### src/rtl/complete_arbiter_pkg.sv
// Shared widths and result record for the FU -> complete-stage arbiter.
package complete_arbiter_pkg;
  localparam int DATA_W = 32;
  localparam int PREG_W = 6;
  localparam int ROB_W  = 4;
  localparam int NUM_FU = 3;

  typedef struct packed {
    logic [DATA_W-1:0] result;
    logic [PREG_W-1:0] dest;
    logic [ROB_W-1:0]  rob;
  } fu_result_t;
endpackage

### src/rtl/result_fifo.sv
// Per-FU result queue: DEPTH entries, registered count, ready = not full.
module result_fifo
  import complete_arbiter_pkg::*;
#(
  parameter int  DEPTH   = 2,
  parameter type entry_t = fu_result_t,
  localparam int PTR_W   = $clog2(DEPTH),
  localparam int CNT_W   = $clog2(DEPTH + 1)
) (
  input  logic             clk,
  input  logic             rst,
  input  logic             flush,
  input  logic             push,
  input  logic             pop,
  input  entry_t           din,
  output entry_t           head,
  output logic [CNT_W-1:0] count,
  output logic             ready
);
  entry_t           mem [DEPTH];
  logic [PTR_W-1:0] wr_ptr, rd_ptr;

  always_ff @(posedge clk or posedge rst) begin
    if (rst) begin
      wr_ptr <= '0;
      rd_ptr <= '0;
      count  <= '0;
    end else if (flush) begin
      wr_ptr <= '0;
      rd_ptr <= '0;
      count  <= '0;
    end else begin
      if (push) wr_ptr <= wr_ptr + 1'b1;
      if (pop)  rd_ptr <= rd_ptr + 1'b1;
      case ({push, pop})
        2'b10:   count <= count + 1'b1;
        2'b01:   count <= count - 1'b1;
        default: ;
      endcase
    end
  end

  // Storage needs no reset: count gates everything that reads it.
  always_ff @(posedge clk) begin
    if (push) mem[wr_ptr] <= din;
  end

  assign head  = mem[rd_ptr];
  assign ready = (count != CNT_W'(DEPTH));
endmodule

### src/rtl/complete_arbiter.sv
// Queues per-FU results and retires one per cycle, round-robin, onto a registered result bus.
module complete_arbiter #(
  parameter int DATA_W = complete_arbiter_pkg::DATA_W,
  parameter int PREG_W = complete_arbiter_pkg::PREG_W,
  parameter int ROB_W  = complete_arbiter_pkg::ROB_W,
  parameter int NUM_FU = complete_arbiter_pkg::NUM_FU,
  parameter int DEPTH  = 2
) (
  input  logic                           clk,
  input  logic                           rst,
  input  logic                           en_flag_i,
  input  logic                           flush_i,
  input  logic [NUM_FU-1:0]              fu_valid_i,
  input  logic [NUM_FU-1:0][DATA_W-1:0]  fu_result_i,
  input  logic [NUM_FU-1:0][PREG_W-1:0]  fu_dest_i,
  input  logic [NUM_FU-1:0][ROB_W-1:0]   fu_rob_i,
  output logic [NUM_FU-1:0]              fu_ready_o,
  output logic [DATA_W-1:0]              result,
  output logic [PREG_W-1:0]              result_dest,
  output logic [ROB_W-1:0]               result_ROB,
  output logic [1:0]                     result_FU,
  output logic                           result_valid,
  output logic                           en_flag_o
);
  localparam int FU_W  = (NUM_FU > 1) ? $clog2(NUM_FU) : 1;
  localparam int CNT_W = $clog2(DEPTH + 1);

  typedef struct packed {
    logic [DATA_W-1:0] result;
    logic [PREG_W-1:0] dest;
    logic [ROB_W-1:0]  rob;
  } entry_t;

  entry_t [NUM_FU-1:0]            head;
  logic   [NUM_FU-1:0][CNT_W-1:0] count;
  logic   [NUM_FU-1:0]            push, pop, nonempty;
  logic   [FU_W-1:0]              rr_ptr, gnt_idx;
  logic                           gnt_vld;

  for (genvar i = 0; i < NUM_FU; i++) begin : g_fu
    entry_t din;
    assign din         = '{result: fu_result_i[i], dest: fu_dest_i[i], rob: fu_rob_i[i]};
    assign push[i]     = fu_valid_i[i] & fu_ready_o[i] & ~flush_i;
    assign pop[i]      = gnt_vld & (gnt_idx == FU_W'(i)) & ~flush_i;
    assign nonempty[i] = (count[i] != '0);

    result_fifo #(.DEPTH(DEPTH), .entry_t(entry_t)) u_fifo (
      .clk   (clk),
      .rst   (rst),
      .flush (flush_i),
      .push  (push[i]),
      .pop   (pop[i]),
      .din   (din),
      .head  (head[i]),
      .count (count[i]),
      .ready (fu_ready_o[i])
    );
  end

  // Scan from farthest to nearest so the FU right after rr_ptr wins.
  always_comb begin
    int idx;
    idx     = 0;
    gnt_vld = 1'b0;
    gnt_idx = rr_ptr;
    if (en_flag_i) begin
      for (int k = NUM_FU; k >= 1; k--) begin
        idx = (int'(rr_ptr) + k) % NUM_FU;
        if (nonempty[idx]) begin
          gnt_vld = 1'b1;
          gnt_idx = FU_W'(idx);
        end
      end
    end
  end

  always_ff @(posedge clk or posedge rst) begin
    if (rst) begin
      result       <= '0;
      result_dest  <= '0;
      result_ROB   <= '0;
      result_FU    <= '0;
      result_valid <= 1'b0;
      en_flag_o    <= 1'b0;
      rr_ptr       <= FU_W'(NUM_FU - 1);
    end else begin
      en_flag_o <= en_flag_i;
      if (flush_i) begin
        result_valid <= 1'b0;
      end else if (gnt_vld) begin
        result       <= head[gnt_idx].result;
        result_dest  <= head[gnt_idx].dest;
        result_ROB   <= head[gnt_idx].rob;
        result_FU    <= 2'(gnt_idx);
        result_valid <= 1'b1;
        rr_ptr       <= gnt_idx;
      end else begin
        result_valid <= 1'b0;
      end
    end
  end
endmodule
### config.mk
export PLATFORM = asap7
export DESIGN_NAME = complete_arbiter
export DESIGN_NICKNAME = d
export VERILOG_FILES = /design/src/rtl/complete_arbiter_pkg.sv /design/src/rtl/result_fifo.sv /design/src/rtl/complete_arbiter.sv
export SDC_FILE = /design/constraint.sdc
export NUM_CORES = 1
export LEC_CHECK = 0
export ABC_AREA = 1
export BUFFER_PORTS_ARGS = -buffer_cell BUFx4_ASAP7_75t_R
export CAP_MARGIN = 20
export CORE_MARGIN = 1
export CORE_UTILIZATION = 49
export CORNER = TC
export CTS_BUF_LIST = BUFx4_ASAP7_75t_R BUFx8_ASAP7_75t_R
export DETAILED_ROUTE_END_ITERATION = 12
export MAX_ROUTING_LAYER = M5
export PLACE_DENSITY = 0.74
export REMOVE_ABC_BUFFERS = 1
export SLEW_MARGIN = 10
export SYNTH_ARGS = -nofsm -noshare
export SYNTH_HDL_FRONTEND = slang
export SYNTH_SLANG_ARGS = --single-unit
### constraint.sdc
# times in ps, capacitances in fF
create_clock -name clk -period 570 [get_ports clk]
set_input_delay 0 -clock clk [delete_from_list [all_inputs] [get_ports clk]]
set_output_delay 0 -clock clk [all_outputs]
set_load 1 [all_outputs]
# Word level (Yosys, flattened, before mapping)
# Memory sizes are Yosys's and may differ from the RTL's.
# Cells that the tools add are included.
[word_totals]
memories = 3
input_bits = 133
ff_bits = 60
ramBits = 252
elab_cells = 124
output_inout_bits = 49
[op_classes]
n_div = 3
bitwise = 13
n_eq_ne = 11
n_mux = 45
order_cmp = 4
add_sub_neg = 15
n_reduce_logical = 14
[memory_table]
columns = ["memory", "depth", "word_bits", "rd", "rd_clocked_by_memory_dff", "write_ports", "line_no", "rtl"]
rows = [
  ["g_fu[0].u_fifo.mem", 2, 42, 1, 0, 1, "result_fifo.sv:20", "entry_t mem [DEPTH];"],
  ["g_fu[1].u_fifo.mem", 2, 42, 1, 0, 1, "result_fifo.sv:20", ""],
  ["g_fu[2].u_fifo.mem", 2, 42, 1, 0, 1, "result_fifo.sv:20", ""],
]
[ops]
columns = ["operator", "count"]
rows = [
  ["32-bit by 4-bit less-than comparator with 1-bit output, second input constant", 3],
  ["32-bit by 3-bit remainder unit with 32-bit output, second input constant", 3],
  ["42-bit binary-select mux with 2-bit select", 1],
  ["42-bit two-way mux", 1],
  ["1-bit two-way mux", 30],
  ["2-bit nonzero test", 9],
  ["2-bit two-way mux", 7],
  ["1-bit AND", 12],
  ["2-bit case mux with 2 select lines", 3],
  ["3-bit nonzero test", 3],
  ["2-bit by 1-bit == test with 1-bit output, second input constant", 4],
  ["2-bit == test, second input constant", 4],
  ["1-bit adder, second input constant", 6],
  ["2-bit by 1-bit adder with 2-bit output, second input constant", 3],
  ["2-bit by 2-bit adder with 3-bit output, second input constant", 2],
  ["1-bit binary-select mux with 2-bit select", 3],
  ["2-bit inequality test, second input constant", 3],
  ["2-bit by 1-bit subtractor with 2-bit output, second input constant", 3],
  ["2-bit by 1-bit adder with 3-bit output, second input constant", 1],
  ["2-bit by 3-bit less-than comparator with 1-bit output, second input constant", 1],
  ["2-bit zero test", 1],
  ["2-bit AND reduction", 1],
  ["1-bit NOT", 1],
]

# Longest topological paths before layout
[logic_depth]
ltp_word = 15
ltp_mapped = 13
depth_no_buf = 13

# Modules after synthesis
# From an unflattened synthesis, not the netlist that was laid out.
[hier_totals]
cells_unflattened = 1801
area_unflattened_um2 = 226.092
[modules_own_cells]
columns = ["mod", "n_inst", "area_per_inst_um2", "seq_area_each_um2", "cells_each"]
rows = [
  ["result_fifo (g_fu[1].u_fifo ...)", 2, 55.550, 26.011, 437],
  ["complete_arbiter", 1, 59.414, 17.817, 490],
  ["result_fifo (g_fu[0].u_fifo)", 1, 55.579, 26.011, 437],
]

# Worst setup path before layout
# Ideal clock, no wire load.
[synth_path]
kind = "reg-to-reg"
from = "register rr_ptr[1]"
to = "register result[0]"
path_slack_ps = 189.2
stages_incl_launch_ff = 14
n_path_buf = 1
setup_time_ps = 24.0
required_ps = 546.0
arrival_ps = 356.9
path_cell_list = "DFFASRHQNx1 INVx2 NOR2x2 NAND2x1 NAND2x1 NOR2x1 OAI21x1 NAND2x2 INVx2 NOR2x2 INVx8 BUFx12f OA21x2 AOI21x1"
[synth_between]
elab_chain_len = 11
[synth_lines]
columns = ["element", "line_no", "rtl"]
rows = [
  ["start, declared", "complete_arbiter.sv:37", "logic [FU_W-1:0] rr_ptr, gnt_idx;"],
  ["start signal, assigned", "complete_arbiter.sv:85", "rr_ptr <= FU_W'(NUM_FU - 1);"],
  ["start signal, assigned", "complete_arbiter.sv:96", "rr_ptr <= gnt_idx;"],
  ["2-bit by 2-bit adder with 3-bit output", "complete_arbiter.sv:68", "idx = (int'(rr_ptr) + k) % NUM_FU;"],
  ["32-bit by 3-bit remainder unit with 32-bit output", "complete_arbiter.sv:68", ""],
  ["1-bit binary-select mux with 2-bit select", "complete_arbiter.sv:69", "if (nonempty[idx]) begin"],
  ["1-bit two-way mux (implied by the code) (2 in a row)", "complete_arbiter.sv:69", ""],
  ["2-bit two-way mux (3 in a row)", "complete_arbiter.sv:69", ""],
  ["2-bit two-way mux", "complete_arbiter.sv:66", "if (en_flag_i) begin"],
  ["42-bit binary-select mux with 2-bit select", "complete_arbiter.sv:91", "result <= head[gnt_idx].result;"],
  ["42-bit two-way mux", "-", ""],
  ["end signal, assigned", "complete_arbiter.sv:91", ""],
  ["end, declared", "complete_arbiter.sv:18", "output logic [DATA_W-1:0] result,"],
]
# Several ways; a longest one is shown, not always the timed one. The select of a mux whose other input is x is not followed.
# A chain may end at the register's enable or synchronous reset.

# Final worst setup path
[layout_path]
from = "register rr_ptr[1]"
to = "register result[16]"
# The elaborated chain is that of the path after synthesis.

==> impl_metrics.env <==
export IMPL_htreeDepth=2
export IMPL_yosysUniqueCellTypes=36
export IMPL_fmax_mhz=2220
export IMPL_fp_dieArea_um2=508
export IMPL_power_density_mw_per_mm2=12700
export IMPL_netlist_area_um2=207
export IMPL_area_growth_pct=42.0
export IMPL_clock_path_buffers=3
export IMPL_core_area_um2=416
export IMPL_period_needed_ps=450
export IMPL_leakagePower_nw=238
export IMPL_insertion_delay_ps=99
export IMPL_hpwl_um=2870
export IMPL_yosysMostFrequentCell="AO21x1"
export IMPL_ys_warn_count=1
export IMPL_finalNetCount=2648
export IMPL_ys_ff_latch=311
export IMPL_cts_root_buf="BUFx4"
export IMPL_yosysSeqAreaShare=0.463
export IMPL_routed_wl_um=5700
export IMPL_synth_top_cells_by_count="332 x AO21x1, 290 x NOR2x1, 252 x DFFHQNx1"
export IMPL_final_cells=2695
export IMPL_setup_violations=0
export IMPL_worstHoldPathType="in -> reg"
export IMPL_yosys_top_cells_area="DFFHQNx1 36%, AO21x1 14%, NOR2x1 12%, DFFASRHQNx1 11%, AND2x2 4.6%"
export IMPL_hold_viol=0
export IMPL_netlist_top_cell_by_area="DFFHQNx1"
export IMPL_yosysTopAreaCellShare=0.355
export IMPL_endpoint_kind="flip-flop"
export IMPL_grt_first_pass_wirelength_um=7740
export IMPL_dp_cells=1838
export IMPL_start_util=0.498
export IMPL_rows=75
export IMPL_clk_pin_slew_ps=15
export IMPL_pin_count=182
export IMPL_maxCapViolations=0
export IMPL_routabilityCongestion=0.589
export IMPL_status="finished, final reports clean"
export IMPL_drc=0
export IMPL_portBuffers=181
export IMPL_wl_per_cell_um=2.12
export IMPL_max_slew_margin=0.277
export IMPL_first_pass_iters=4
export IMPL_path_max_fanout=19
export IMPL_fin_crit_sh=0.790
export IMPL_synth_ff_type="DFFHQNx1"
export IMPL_async_flop_share=0.190
export IMPL_start_kind="flip-flop"
export IMPL_cts_setup_buffers=0
export IMPL_antenna_cells=0
export IMPL_cts_sinks=311
export IMPL_rsz0062_at_grt="false"
export IMPL_syn_inst=1532
export IMPL_drt_iter0_drc=328
export IMPL_synth_area_per_cell_um2=0.135
export IMPL_critPathKind="reg -> reg"
export IMPL_tightest_slew_ps=231
export IMPL_final_antenna_net_count=0
export IMPL_vias_per_cell=6.65
export IMPL_timing_hold_ws_ps=4.56
export IMPL_grt_pass1_vias=15100
export IMPL_die_h_um=22.5
export IMPL_cts_tree="built"
export IMPL_drv_slew=0
export IMPL_drive_above_1_share=0.495
export IMPL_grt_remaining_overflow=0
export IMPL_fin_tns_setup_ps=0
export IMPL_grt_max_degree=59
export IMPL_numCtsBuffers=39
export IMPL_arrival_ps=526
export IMPL_cts_resized=0
export IMPL_dr_total_vias=17900
export IMPL_skew_ps=7.26
export IMPL_track_usage=0.154
export IMPL_ir_worst_vdd_v=0.00545
export IMPL_cp_required_ps=645
export IMPL_die_x_um=22.5
cell families after synthesis:
| group | share of synthesized area |
|---|---|
| compound gates | 0.250 |
| simple gates | 0.224 |
| flops | 0.463 |
| buf+inv | 0.0599 |
| xor+xnor | 0.00310 |
| other cells | 0.000211 |
cell usage in the layout, fill, tap and decap left out, types with 7 or more instances in the layout:
cell type	synthesis	final
AND2x2	109	109
AND3x1	8	8
AO21x1	332	332
AOI21x1	67	67
AOI22x1	38	38
BUFx2	97	786
BUFx3	1	19
BUFx4	1	205
BUFx8	0	45
DFFASRHQNx1	59	59
DFFHQNx1	252	252
INVx1	73	69
INVx2	7	13
NAND2x1	86	86
NOR2x1	290	290
OA21x2	40	40
OA22x2	19	19
OAI21x1	7	7
TIEHIx1	1	59
flip-flops by register name (all words and copies together) (netlist names):
register	count
result_FU	2
result_ROB	4
g_fu.u_fifo.mem	252
result_valid	1
en_flag_o	1
g_fu.u_fifo.wr_ptr	3
g_fu.u_fifo.rd_ptr	3
g_fu.u_fifo.count	6
result_dest	6
result	32
rr_ptr	1
through the flow:
stage	cell area (um2)	utilization	worst slack [ps]	power, mW
3_3_place_gp	226	0.544	134	2.90
6_report	294	0.707	120	3.73
2_1_floorplan	201	-	-154	2.66
4_1_cts	264	0.636	126	3.59
5_1_grt	294	0.707	108	3.84
3_5_place_dp	226	0.544	127	2.92
power by group:
group          internal [mW]  leakage [nW]  switching [mW]  total [mW]
clock network          0.339          13.7           0.234       0.573
registers               1.20          68.3           0.237        1.43
logic                  0.929           156           0.793        1.72
total                   2.46           238            1.26        3.73
per-layer routing:
metal / wire length [um] / GRT usage
M6: 0 / -
M4: 572 / 0.0295
M5: 150 / 0.0262
M7: 0 / -
M3: 2970 / 0.247
M2: 2010 / 0.271
worst paths after layout:
check	start	to	slack, ps	cells after the start
max in group asynchronous	rst	g_fu[1].u_fifo.rd_ptr	452	9
min in group asynchronous	rst	rr_ptr[1]	16	8
hold reg to reg	result[7]	result[7]	59	1
setup reg to reg	rr_ptr[1]	result[16]	120	12
setup / recovery	rr_ptr[1]	result[16]	120	12
hold / removal	flush_i	g_fu[2].u_fifo.count[1]	5	7
layout make-up:
class | count | area [um2]
fill | 1758 | 122
multi-input combinational | 1032 | 98.6
sequential | 311 | 95.8
timing repair buffer | 990 | 78.0
clock buffer | 69 | 10.3
tap | 150 | 4.37
inverter | 82 | 3.91
tie | 59 | 2.58
clock inverter | 2 | 0.117
worst max-delay path: stages (launching register included):
cell	delay [ps]
DFFASRHQNx1	83
INVx2	26
NOR2x2	31
NAND2x1	28
NAND2x1	17
NOR2x1	14
OAI21x1	15
NAND2x2	29
INVx2	19
NOR2x2	69
INVx8	33
OA21x2	35
AOI21x1	14
what timing repair did:
action | 4_1_cts | 5_1_grt
hold endpoints to repair | 304 | 199
hold buffers | 384 | 402
setup endpoints to repair | 0 | 0
No activity file was read; power rests on OpenSTA's default activity.
